## config.mk

```make
export PLATFORM = ihp-sg13g2
export DESIGN_NAME = uart_rx_deserializer
export DESIGN_NICKNAME = d
export VERILOG_FILES = /design/src/rtl/uart_rx_deserializer.sv
export SDC_FILE = /design/constraint.sdc
export NUM_CORES = 1
export LEC_CHECK = 0
export BUFFER_PORTS_ARGS = -buffer_cell sg13g2_buf_2
export CAP_MARGIN = 20
export CORE_ASPECT_RATIO = 2
export CORE_UTILIZATION = 50
export CTS_BUF_LIST = sg13g2_buf_4
export DETAILED_ROUTE_END_ITERATION = 10
export GPL_TIMING_DRIVEN = 1
export PLACE_DENSITY_LB_ADDON = 0.08
export SETUP_SLACK_MARGIN = 0.2
export SYNTH_ARGS = -nofsm -noshare
export SYNTH_HDL_FRONTEND = slang
export SYNTH_SLANG_ARGS = --single-unit
```

## constraint.sdc

```tcl
create_clock -name clk_i -period 3.1 [get_ports clk_i]
set_input_delay 0.155 -clock clk_i [delete_from_list [all_inputs] [get_ports clk_i]]
set_output_delay 0.155 -clock clk_i [all_outputs]
set_load 0.01 [all_outputs]
```

## src/rtl/uart_rx_deserializer.sv

```systemverilog
// Oversampled UART receiver: synchronizes rx, frames 5-8 data bits with optional parity,
// and pushes each character with pe/fe/bi flags. Define UART_RX_MAJORITY_EN for 3-sample voting.
module uart_rx_deserializer #(
    parameter int unsigned OVERSAMPLE  = 16,
    parameter int unsigned SYNC_STAGES = 2
) (
    input  logic       clk_i,
    input  logic       rst_ni,
    input  logic       baud_pulse_i,
    input  logic       rx_i,
    input  logic [1:0] wls_i,
    input  logic       stb_i,
    input  logic       pen_i,
    input  logic       eps_i,
    input  logic       sp_i,
    output logic [7:0] rx_data_o,
    output logic       rx_push_o,
    output logic       pe_o,
    output logic       fe_o,
    output logic       bi_o,
    output logic       rx_busy_o
);

    localparam int unsigned TickW = (OVERSAMPLE > 2) ? $clog2(OVERSAMPLE) : 1;

    localparam logic [TickW-1:0] BitLast = TickW'(OVERSAMPLE - 1);
`ifdef UART_RX_MAJORITY_EN
    localparam logic [TickW-1:0] StartLast = TickW'(OVERSAMPLE / 2);
`else
    localparam logic [TickW-1:0] StartLast = TickW'(OVERSAMPLE / 2 - 1);
`endif

    typedef enum logic [2:0] {
        StIdle,
        StStart,
        StData,
        StParity,
        StStop,
        StPush,
        StWaitHigh
    } state_e;

    state_e             state_q, state_d;
    logic [TickW-1:0]   tick_q, tick_d;
    logic [2:0]         bit_cnt_q, bit_cnt_d;
    logic [7:0]         shreg_q, shreg_d;
    logic               par_bit_q, par_bit_d;
    logic [1:0]         wls_q, wls_d;
    logic               pen_q, pen_d;
    logic               eps_q, eps_d;
    logic               sp_q, sp_d;
    logic [7:0]         rx_data_q, rx_data_d;
    logic               pe_q, pe_d;
    logic               fe_q, fe_d;
    logic               bi_q, bi_d;

    logic [SYNC_STAGES-1:0] sync_q;
    logic                   rxs;
    logic                   bit_val;
    logic                   bit_sample;
    logic                   start_sample;
    logic                   last_bit;
    logic                   par_exp;

    // Stop-bit count only matters to the transmitter.
    logic unused_stb;
    assign unused_stb = stb_i;

    always_ff @(posedge clk_i) begin
        if (!rst_ni) begin
            sync_q <= '1;
        end else begin
            sync_q <= {sync_q[SYNC_STAGES-2:0], rx_i};
        end
    end

    assign rxs = sync_q[SYNC_STAGES-1];

`ifdef UART_RX_MAJORITY_EN
    logic [1:0] vote_q;

    // Two previous tick samples plus the current one form the vote.
    always_ff @(posedge clk_i) begin
        if (!rst_ni) begin
            vote_q <= 2'b11;
        end else if (baud_pulse_i) begin
            vote_q <= {vote_q[0], rxs};
        end
    end

    assign bit_val = (vote_q[1] & vote_q[0]) | (vote_q[1] & rxs) | (vote_q[0] & rxs);
`else
    assign bit_val = rxs;
`endif

    assign bit_sample   = baud_pulse_i && (tick_q == BitLast);
    assign start_sample = baud_pulse_i && (tick_q == StartLast);
    assign last_bit     = (bit_cnt_q == (3'd4 + {1'b0, wls_q}));
    assign par_exp      = sp_q ? ~eps_q : (eps_q ? ^shreg_q : ~^shreg_q);

    always_comb begin
        state_d   = state_q;
        tick_d    = tick_q;
        bit_cnt_d = bit_cnt_q;
        shreg_d   = shreg_q;
        par_bit_d = par_bit_q;
        wls_d     = wls_q;
        pen_d     = pen_q;
        eps_d     = eps_q;
        sp_d      = sp_q;
        rx_data_d = rx_data_q;
        pe_d      = pe_q;
        fe_d      = fe_q;
        bi_d      = bi_q;

        unique case (state_q)
            StIdle: begin
                if (baud_pulse_i && !rxs) begin
                    state_d   = StStart;
                    tick_d    = '0;
                    bit_cnt_d = '0;
                    shreg_d   = '0;
                    par_bit_d = 1'b1;
                    wls_d     = wls_i;
                    pen_d     = pen_i;
                    eps_d     = eps_i;
                    sp_d      = sp_i;
                end
            end

            StStart: begin
                if (start_sample) begin
                    tick_d  = '0;
                    state_d = bit_val ? StIdle : StData;
                end else if (baud_pulse_i) begin
                    tick_d = tick_q + TickW'(1);
                end
            end

            StData: begin
                if (bit_sample) begin
                    tick_d             = '0;
                    shreg_d[bit_cnt_q] = bit_val;
                    if (last_bit) begin
                        state_d = pen_q ? StParity : StStop;
                    end else begin
                        bit_cnt_d = bit_cnt_q + 3'd1;
                    end
                end else if (baud_pulse_i) begin
                    tick_d = tick_q + TickW'(1);
                end
            end

            StParity: begin
                if (bit_sample) begin
                    tick_d    = '0;
                    par_bit_d = bit_val;
                    state_d   = StStop;
                end else if (baud_pulse_i) begin
                    tick_d = tick_q + TickW'(1);
                end
            end

            StStop: begin
                if (bit_sample) begin
                    tick_d    = '0;
                    rx_data_d = shreg_q;
                    pe_d      = pen_q && (par_bit_q != par_exp);
                    fe_d      = !bit_val;
                    bi_d      = !bit_val && (shreg_q == 8'h00) && (!pen_q || !par_bit_q);
                    state_d   = StPush;
                end else if (baud_pulse_i) begin
                    tick_d = tick_q + TickW'(1);
                end
            end

            StPush: begin
                // A low stop bit may be a held break; wait for the line to recover.
                state_d = fe_q ? StWaitHigh : StIdle;
            end

            StWaitHigh: begin
                if (baud_pulse_i && rxs) begin
                    state_d = StIdle;
                end
            end

            default: begin
                state_d = StIdle;
            end
        endcase
    end

    always_ff @(posedge clk_i) begin
        if (!rst_ni) begin
            state_q   <= StIdle;
            tick_q    <= '0;
            bit_cnt_q <= '0;
            shreg_q   <= '0;
            par_bit_q <= 1'b1;
            wls_q     <= 2'b11;
            pen_q     <= 1'b0;
            eps_q     <= 1'b0;
            sp_q      <= 1'b0;
            rx_data_q <= '0;
            pe_q      <= 1'b0;
            fe_q      <= 1'b0;
            bi_q      <= 1'b0;
        end else begin
            state_q   <= state_d;
            tick_q    <= tick_d;
            bit_cnt_q <= bit_cnt_d;
            shreg_q   <= shreg_d;
            par_bit_q <= par_bit_d;
            wls_q     <= wls_d;
            pen_q     <= pen_d;
            eps_q     <= eps_d;
            sp_q      <= sp_d;
            rx_data_q <= rx_data_d;
            pe_q      <= pe_d;
            fe_q      <= fe_d;
            bi_q      <= bi_d;
        end
    end

    assign rx_data_o = rx_data_q;
    assign pe_o      = pe_q;
    assign fe_o      = fe_q;
    assign bi_o      = bi_q;
    assign rx_push_o = (state_q == StPush);
    assign rx_busy_o = (state_q != StIdle);

endmodule
```

Word level (Yosys, flattened, before mapping). Cells that the tools add are included.

Bitwise logic cells: 1. Add/subtract/negate cells: 3. Reductions and logical operators: 28. Equal/unequal tests: 18. $lt $le $gt $ge: 2. Multiplexer cells: 31.

Operator list (count): 3-bit two-way mux (12); 3-bit one-hot mux with 7 select lines (1); 4-bit two-way mux (4); 8-bit two-way mux (2); 2-bit != test (second input constant) (8); 8-bit one-hot mux with 2 select lines (1); 4-bit one-hot mux with 3 select lines (1); 3-bit equality test (second input constant) (3); 8-bit bitwise mux (1); 1-bit logical AND (8); 8-bit zero test (1); 8-bit XNOR reduction (1); 8-bit parity (1); 7-bit AND reduction (1); 3-bit by 2-bit equality test with 1-bit output (second input constant) (2); 3-bit one-hot mux with 2 select lines (1); 2-bit AND reduction (3); 3-bit AND reduction (2); 3-bit nonzero test (2); 1-bit two-way mux (5); 4-bit by 1-bit adder with 4-bit output (second input constant) (1); 4-bit by 3-bit equality test with 1-bit output (second input constant) (1); 4-bit equality test (second input constant) (1); 3-bit by 4-bit < comparator with 1-bit output (second input constant) (1); 16 further kinds (19).

Input bits: 10. Logic and storage cells: 97. Output and inout port bits: 13. Register bits: 37.

Longest topological paths before layout. Gate-level depths: netlist of run 1.

Depth in word-level cells: 7. Mapped depth: 8. Gate-level depth less buffers: 5.

Worst setup path before layout of run 1. Ideal clock, no wire load.

Kind: flip-flop to flip-flop. Start point: register tick_q[0]. End point: register bit_cnt_q[1]. Buffers on the path: 1. Setup slack: 1928 ps. Library setup time: 117 ps. Arrival time: 1055 ps. Cell stages (with the launch flop): 7. Required time: 2983 ps. Clock period less this slack: 1172 ps. Cell sequence: dfrbpq_1 -> and4_1 -> buf_8 -> nand4_1 -> a22oi_1 -> and4_1 -> a21o_1.

Longest elaborated chain between the ends: 4.

RTL lines: start: declaration (RTL line 44) `logic [TickW-1:0] tick_q, tick_d;`; start signal: assignment (RTL line 211) `tick_q <= tick_d;`; 4-bit equality test (RTL line 96) `assign bit_sample = baud_pulse_i && (tick_q == BitLast);`; 1-bit logical AND (RTL line 96); 2-bit != test (no source line); 4-bit AND reduction (no source line); end signal: assignment (RTL line 212) `bit_cnt_q <= bit_cnt_d;`; end: declaration (RTL line 45) `logic [2:0] bit_cnt_q, bit_cnt_d;`.

No other way between the ends. A chain may end at the register's enable or synchronous reset.

Worst setup path in the final report of run 1.
Start point: register tick_q[0]. End point: register pe_q (netlist: pe_o).

Longest elaborated chain between the ends: 3.

RTL lines: 4-bit equality test (RTL line 96); 1-bit logical AND (RTL line 96); 2-bit AND reduction (no source line); end signal: assignment (RTL line 220) `pe_q <= pe_d;`; end: declaration (RTL line 53) `logic pe_q, pe_d;`.

No other way between the ends.

==> results_dict.tcl, run 1 <==
set metrics [dict create \
    tightest_slew_ns 0.5887 \
    cp-end-kind "flop" \
    drt_pass1_iterations 4 \
    cap_violations 0 \
    stdcell_area_sq_um 4402 \
    critPathKind "flop to flop" \
    place.detailed.hpwl_um 5396 \
    avgViaCountPerCell 5.801 \
    ys_top_cells_by_area "dfrbpq_1 (46%), o21ai_1 (6.0%), mux2_1 (5.1%)" \
    crit_top_cell "o21ai_1" \
    dieArea_sq_um 15640 \
    ff2ff_setup_slack_ns 1.43 \
    hold_viol_final 0 \
    critical_path.top_delay_family "simple AND/OR/NAND/NOR gates" \
    synth.yosys.seq_area_share 0.4625 \
    hold_path_class "input pin to flop" \
    n_fill_cell 438 \
    diodes 0 \
    finalCritPeriodShare 0.5389 \
    fin_crit_ns 1.671 \
    drive_gt1_frac 0.1026 \
    min-delay-start "rx_i" \
    cellPowerDensity_nw_per_um2 205.0 \
    power.total_mw 0.9022 \
    nets 321 \
    drv_fanout 0 \
    multi_input_area_sq_um 1822 \
    ant_nets 0 \
    grt_usage 0.07001 \
    max_freq_ghz 0.5986 \
    synth_most_common_cell "dfrbpq_1" \
    fin_skew_ns 0.006257 \
    setup_viol 0 \
    synthTopCellsByCount "dfrbpq_1 (37), o21ai_1 (26), nand2_1 (25)" \
    placed_area_sq_um 4255 \
    grt_max_degree 9 \
    cts_setup_buffers 0 \
    yosys.cell_types.count 30 \
    yosys_most_used_dff "dfrbpq_1" \
    outcome "finished, final reports clean" \
    grt_pass1_vias 1793 \
    gp_congestion 0.4675 \
    hold_buffers 0 \
    die_width_um 97.60 \
    ys_seq_elements 37 \
    routed_wl_um 6979 \
    avgSynthCellArea_sq_um 16.06 \
    clk_pin_slew_ns 0.04 \
    syn_inst 244 \
    gr-total-overflow 0 \
    critPathSlowestCell "nand4_1" \
    num_vias 1810 \
    drt_iter0_markers 155 \
    slew_violations 0 \
    clock-sinks 37 \
    crit_arrival_ns 1.76 \
    htreeDepth 3 \
    die_h_um 160.2 \
    vdd_drop_max_uv 3266 \
    crit_cells 6 \
    boundaryPins 23 \
    drc 0 \
    rsz0062_at_grt "no" \
    cts_tree "built" \
    setup_tns_ns 0 \
    cp_max_fo 8 \
    start_util 0.5233 \
    cts-root-buf "buf_4" \
    grt_pass1_wl_um 11550 \
    cts_buffers 9 \
    seq_area_sq_um 1813 \
    synth_top_area_frac 0.4625 \
    crit_buf_inv 1 \
    dpl.cell_count 300 \
    rows 32 \
    clock_latency_ns 0.23 \
    yosysTopAreaCell "dfrbpq_1" \
    leakage_nw 203.4 \
    cts_buffer_depth 2 \
    required_ns 3.19 \
    critPathLaunchType "flop" \
    r2r-end "pe_o" \
    crit_chain "and4_1 -> nand4_1 -> buf_1 -> nor3_1 -> o21ai_1 -> o21ai_1" \
    detail_route.wl_per_cell_um 22.37 \
    rr_startpoint "tick_q[0]" \
    syn-cell-area_sq_um 3919 \
    min_path_cells 2 \
    nWellTaps 0 \
    port_buffers 21 \
    max_stage_delay_ns 0.53 \
    finalNonFillerCells 312 \
    hold_path_end "sync_q[0]" \
    yosys_warnings 1 \
    core_sq_um 7490 \
    syn_to_final_growth_pct 12.31 \
    utilization 0.5877 \
    post_cts_resized 0 \
    r2r_cells 6 \
    antenna_found_initial 0 \
    relSlewSlack 0.7652 \
]
cell type report:
cell class              instances  area share
flip-flops and latches         37      0.4118
clock inverters                 3    0.003710
clock buffers                   9     0.02968
multi-input cells             180      0.4139
inverters                      11     0.01360
tie cells                      37     0.06101
repair buffers                 35     0.06636
how the worst max path moves through the flow:
stage	start	end	slack (ns)
final	tick_q[0]	pe_o	1.43
after detailed placement	baud_pulse_i	pe_o	1.41
after floorplan	tick_q[0]	bit_cnt_q[1]	1.93
after global placement	baud_pulse_i	pe_o	1.42
after CTS	tick_q[0]	pe_o	1.44
after global routing	tick_q[0]	pe_o	1.26
routing by layer:
metal	wire, um	global-route usage
Metal5	11	0
Metal4	301	0.002762
Metal3	2209	0.07952
Metal2	4456	0.2136
state kept, by name, indices dropped and copies added (netlist names):
register   cells
bi_o           1
bit_cnt_q      3
eps_q          1
fe_o           1
par_bit_q      1
pe_o           1
pen_q          1
rx_data_o      8
shreg_q        8
sp_q           1
state_q        3
sync_q         2
tick_q         4
wls_q          2
cell families after synthesis:
group                     synth area share
AOI/OAI and AO/OA                   0.1458
and+or+nand+nor                     0.2310
DFF                                 0.4625
xor gates and xnor gates           0.03704
buffers and inverters              0.07084
muxes                              0.05093
other                             0.001852
power by group:
part | internal, mW | switching, mW | total [mW]
clock | 0.109 | 0.110 | 0.219
combinational | 0.0122 | 0.0255 | 0.0378
sequential | 0.642 | 0.00274 | 0.645
cells in the final DEF (no fill, tap or decap):
cell type  synthesis  final
or2_1              1      1
xnor2_1            8      8
nor2b_1            3      3
nand3b_1           2      2
mux2_1            11     11
nor3_2             1      1
nor2_1            19     19
buf_2              2     21
a221oi_1           3      3
nand2_1           25     25
nand3_1            8      8
dfrbpq_1          37     37
nor4_1             1      1
buf_4              1      9
a21o_1             7      7
buf_1              6     14
and2_1            14     14
a21oi_1           14     14
and4_1             3      3
nor3_1             4      4
xor2_1             2      2
and3_1             2      2
nand2b_1           8      8
o21ai_1           26     26
a22oi_1            7      7
nand2_2            1      1
nand4_1           10     10
inv_1             11     14
tiehi              1     37
stage by stage:
| stage | worst slack [ns] | hold WS, ns |
|---|---|---|
| 5_1_grt | 1.262 | 0.06395 |
| 2_1_floorplan | 1.928 | 0.2518 |
| 3_3_place_gp | 1.424 | 0.2550 |
| 3_5_place_dp | 1.407 | 0.2600 |
| 6_report | 1.429 | 0.08495 |
| 4_1_cts | 1.439 | 0.07203 |
(Power assumes the default switching activity.)
==> run 2: changes to the inputs <==
clock period = 1.6 ns   (was 3.1 ns; I/O delays follow)
==> run 2 against run 1 <==
Against the previous run:
- design area rose by 1.7%
- first-iteration DRC count is 30% lower
- sequential share of layout area down 0.70 points
- total power rose by 94%
- die area did not move
- sequential cell count did not move
- combinational power grew 98%
- via count is 2.6% higher
- largest power group unchanged
- worst setup slack lost 1.1 ns
- critical endpoint is now bit_cnt_q[1]
==> results_dict.tcl, run 2 (synthesis gave the netlist of run 1 again) <==
set metrics [dict create \
    outcome "finished, final reports clean" \
    cp-end-kind "flop" \
    cellPowerDensity_nw_per_um2 391.6 \
    num_vias 1857 \
    dpl.cell_count 303 \
    die_width_um 97.60 \
    grt_usage 0.06799 \
    critPathLaunchType "flop" \
    nWellTaps 0 \
    start_util 0.5233 \
    slew_violations 0 \
    seq_area_sq_um 1813 \
    relSlewSlack 0.9001 \
    cts_buffers 9 \
    clock-sinks 37 \
    cts-root-buf "buf_4" \
    drive_gt1_frac 0.1097 \
    port_buffers 21 \
    syn_to_final_growth_pct 14.26 \
    n_fill_cell 440 \
    antenna_found_initial 0 \
    drv_fanout 0 \
    ant_nets 0 \
    critPathKind "flop to flop" \
    drc 0 \
    diodes 0 \
    clock_latency_ns 0.22 \
    max_stage_delay_ns 0.24 \
    finalCritPeriodShare 0.8063 \
    hold_viol_final 0 \
    gp_congestion 0.4678 \
    htreeDepth 3 \
    fin_skew_ns 0.004749 \
    multi_input_area_sq_um 1822 \
    dp_slack_ns 0.2333 \
    finalNonFillerCells 319 \
    drt_iter0_markers 108 \
    grt_pass1_vias 1753 \
    drt_pass1_iterations 4 \
    die_h_um 160.2 \
    leakage_nw 199.4 \
    cap_violations 0 \
    crit_arrival_ns 1.40 \
    cp_max_fo 6 \
    tightest_slew_ns 0.2505 \
    setup_viol 0 \
    boundaryPins 23 \
    power.total_mw 1.754 \
    clk_pin_slew_ns 0.04 \
    crit_chain "and4_1 -> nand4_1 -> a22oi_1 -> buf_2 -> and4_1 -> a21o_1" \
    crit_top_cell "and4_1" \
    avgViaCountPerCell 5.821 \
    rows 32 \
    dieArea_sq_um 15640 \
    post_cts_resized 0 \
    place.detailed.hpwl_um 5614 \
    required_ns 1.71 \
    worst_slack_ns 0.3099 \
    cts_buffer_depth 2 \
    rsz0062_at_grt "no" \
    grt_pass1_wl_um 11240 \
    gr-total-overflow 0 \
    vdd_drop_max_uv 5365 \
    hold_path_class "input pin to flop" \
    setup_tns_ns 0 \
    grt_max_degree 9 \
    fin_crit_ns 1.290 \
    critPathSlowestCell "and4_1" \
    max_freq_ghz 0.7751 \
    nets 328 \
    mostFrequentLayoutCells "dfrbpq_1 (37), tiehi (37), o21ai_1 (26), nand2_1 (25), buf_2 (22)" \
    routed_wl_um 7096 \
    hold_ws_ns 0.02742 \
    cts_tree "built" \
    detail_route.wl_per_cell_um 22.24 \
    core_sq_um 7490 \
]
[run 2: cell types whose count changed in the layout (fill, tap and decap cells not counted), sizes merged]
cell | before | now
buf | 44 | 50
dlygate4sd3 | 0 | 1
[run 2: critical path, delay by kind of cell (launching register included)]
kind | cells | cell delay, ns
buffers and inverters | 1 | 0.13
AND/OR/NAND/NOR | 3 | 0.63
AO/OA/AOI/OAI | 2 | 0.19
flip-flops | 1 | 0.23
[run 2: metrics by stage]
step | cell area (sq um) | utilization
detailed placement | 4284 | 0.5719
global placement | 4284 | 0.5719
global route | 4478 | 0.5979
CTS | 4431 | 0.5916
floorplan | 4180 | -
finish | 4478 | 0.5979
[run 2: routing by layer]
layer | vias up | wire, um | share of wire | global-route usage
Metal4 | 0 | 355 | 0.050 | 0
Metal5 | - | 0 | 0 | 0
Metal3 | 48 | 2382 | 0.34 | 0.08236
Metal1 | 986 | - | - | -
Metal2 | 823 | 4358 | 0.61 | 0.2035
[run 2: what timing repair did]
action	4_1_cts	5_1_grt
setup buffers	0	3
endpoints found under the hold margin	0	1
hold buffers	0	1
endpoints found under the setup margin	0	12
[run 2: cell type report]
class	count	area share
inverter	11	0.01337
clock buffer	9	0.02917
clock inverter	3	0.003647
sequential	37	0.4048
tie	37	0.05997
timing repair buffer	42	0.08225
multi-input combinational	180	0.4068
[run 2: report_power, final]
group / total [mW] / internal [mW] / switching [mW]
clock network: 0.428 / 0.212 / 0.216
registers: 1.25 / 1.24 / 0.00651
logic: 0.0749 / 0.0257 / 0.0491
total: 1.75 / 1.48 / 0.271
[run 2: path summary, 6_finish.rpt]
| check | start | end | slack (ns) | depth (start not counted) |
|---|---|---|---|---|
| max | tick_q[0] | bit_cnt_q[1] | 0.31 | 6 |
| min | sp_i | sp_q | 0.03 | 3 |
| max reg2reg | tick_q[0] | bit_cnt_q[1] | 0.31 | 6 |
| min reg2reg | sync_q[0] | sync_q[1] | 0.27 | 1 |
==> run 3: changes to the inputs <==
clock period = 1.3 ns   (was 1.6 ns; I/O delays follow)
==> run 3 against run 2 <==
Against the previous run:
- sequential power increased by 23%
- clock-buffer cell count unchanged
- clock skew increased by 0.0023 ns
- cell count increased by 13%
- non-clock buffer count increased by 38
- worst hold slack improved by 0.0032 ns
- maximum frequency increased by 11%
- routed wire length increased by 6.8%
==> results_dict.tcl, run 3 (synthesis gave the netlist of run 1 again) <==
set metrics [dict create \
    nets 366 \
    drc 0 \
    core_sq_um 7490 \
    crit_chain "and4_1 -> nand4_1 -> buf_2 -> buf_8 -> buf_1 -> mux2_1 -> and2_1" \
    dpl.cell_count 311 \
    grt_pass1_wl_um 11840 \
    fin_skew_ns 0.007066 \
    drv_fanout 0 \
    critPathLaunchType "flop" \
    crit_buf_inv 3 \
    max_freq_ghz 0.8595 \
    cts_buffers 9 \
    start_util 0.5233 \
    grt_pass1_vias 1863 \
    crit_arrival_ns 1.27 \
    r2r_cells 7 \
    relSlewSlack 0.9192 \
    setup_viol 0 \
    detail_route.wl_per_cell_um 20.99 \
    gp_congestion 0.4758 \
    die_width_um 97.60 \
    dieArea_sq_um 15640 \
    grt_usage 0.07162 \
    vdd_drop_max_uv 3333 \
    min-delay-start "wls_i[1]" \
    tightest_slew_ns 0.2025 \
    max_stage_delay_ns 0.20 \
    drive_gt1_frac 0.1828 \
    hold_path_class "input pin to flop" \
    gr-total-overflow 0 \
    hold_viol_final 0 \
    final_common_cell "buf_1" \
    critPathKind "flop to flop" \
    port_buffers 21 \
    leakage_nw 176.8 \
    multi_input_area_sq_um 1863 \
    critPathSlowestCell "and4_1" \
    hold_path_end "wls_q[1]" \
    grt_max_degree 9 \
    cellPowerDensity_nw_per_um2 446.6 \
    clk_pin_slew_ns 0.04 \
    rr_startpoint "tick_q[2]" \
    drt_iter0_markers 147 \
    outcome "finished, final reports clean" \
    boundaryPins 23 \
    htreeDepth 3 \
    rsz0062_at_grt "yes" \
    finalNonFillerCells 361 \
    finalCritPeriodShare 0.8950 \
    ant_nets 0 \
    place.detailed.hpwl_um 5626 \
    cts_tree "built" \
    min_path_cells 3 \
    clock_latency_ns 0.23 \
    num_vias 2009 \
    nWellTaps 0 \
    r2r-end "rx_data_o[5]" \
    slew_violations 0 \
    cp_max_fo 8 \
    cp-end-kind "flop" \
    n_fill_cell 426 \
    syn_to_final_growth_pct 25.42 \
    rows 32 \
    diodes 0 \
    antenna_found_initial 0 \
    die_h_um 160.2 \
    seq_area_sq_um 1823 \
    routed_wl_um 7576 \
    cts-root-buf "buf_4" \
    cap_violations 0 \
    cts_buffer_depth 2 \
    mostFrequentLayoutCells "buf_1 (40), tiehi (37), dfrbpq_1 (31), buf_2 (31), o21ai_1 (26)" \
    critical_path.top_delay_family "simple AND/OR/NAND/NOR gates" \
    setup_tns_ns 0 \
    clock-sinks 37 \
    ff2ff_setup_slack_ns 0.14 \
    required_ns 1.41 \
    fin_crit_ns 1.164 \
    drt_pass1_iterations 5 \
    avgViaCountPerCell 5.565 \
]
-- run 3: what timing repair did --
action                     4_1_cts  5_1_grt
hold endpoints to repair         4        0
setup endpoints to repair       26       31
setup buffers                   12       18
gates resized for setup         13       19
hold buffers                     4        0
pin swaps                        7       12
-- run 3: how the worst max path moves through the flow --
| stage | from | endpoint | depth (start not counted) |
|---|---|---|---|
| final | tick_q[2] | rx_data_o[5] | 7 |
| after global routing | tick_q[2] | pe_o | 7 |
| after CTS | tick_q[2] | pe_o | 7 |
| after detailed placement | tick_q[0] | pe_o | 6 |
| after global placement | tick_q[0] | pe_o | 6 |
| after floorplan | tick_q[0] | bit_cnt_q[1] | 6 |
-- run 3: power by group --
group | switching, mW | internal [mW] | total (mW)
clock | 0.274 | 0.270 | 0.544
sequential | 0.00758 | 1.53 | 1.54
combinational | 0.0659 | 0.0448 | 0.111
-- run 3: area by class of cell --
| type | instances | share of cell area |
|---|---|---|
| clock buffer | 9 | 0.02658 |
| clock inverter | 7 | 0.007752 |
| inverter | 11 | 0.01292 |
| multi-input combinational | 180 | 0.3791 |
| sequential | 37 | 0.3710 |
| tie | 37 | 0.05463 |
| timing repair buffer | 80 | 0.1480 |
-- run 3: stage by stage --
step / instance area, sq um / setup slack, ns / hold WS, ns / power, mW / util
6_report: 4915 / 0.1365 / 0.03061 / 2.195 / 0.6563
3_3_place_gp: 4336 / 0.08344 / 0.2251 / 1.649 / 0.5790
2_1_floorplan: 4199 / 0.1706 / 0.1618 / 1.627 / -
5_1_grt: 4915 / 0.09732 / 0.01492 / 2.277 / 0.6563
4_1_cts: 4710 / 0.2000 / 0.008800 / 2.210 / 0.6289
3_5_place_dp: 4336 / 0.05155 / 0.2282 / 1.650 / 0.5790
-- run 3: worst min-delay path: cells and delay by family --
kind	cells	cell delay, ns
simple gates	2	0.08
buf+inv	1	0.05
-- run 3: metal layers --
layer | GRT usage | routed length [um] | up-vias
Metal2 | 0.2201 | 4433 | 856
Metal1 | - | - | 1070
Metal3 | 0.08236 | 2479 | 81
Metal4 | 0 | 649 | 2
Metal5 | 0 | 13 | -
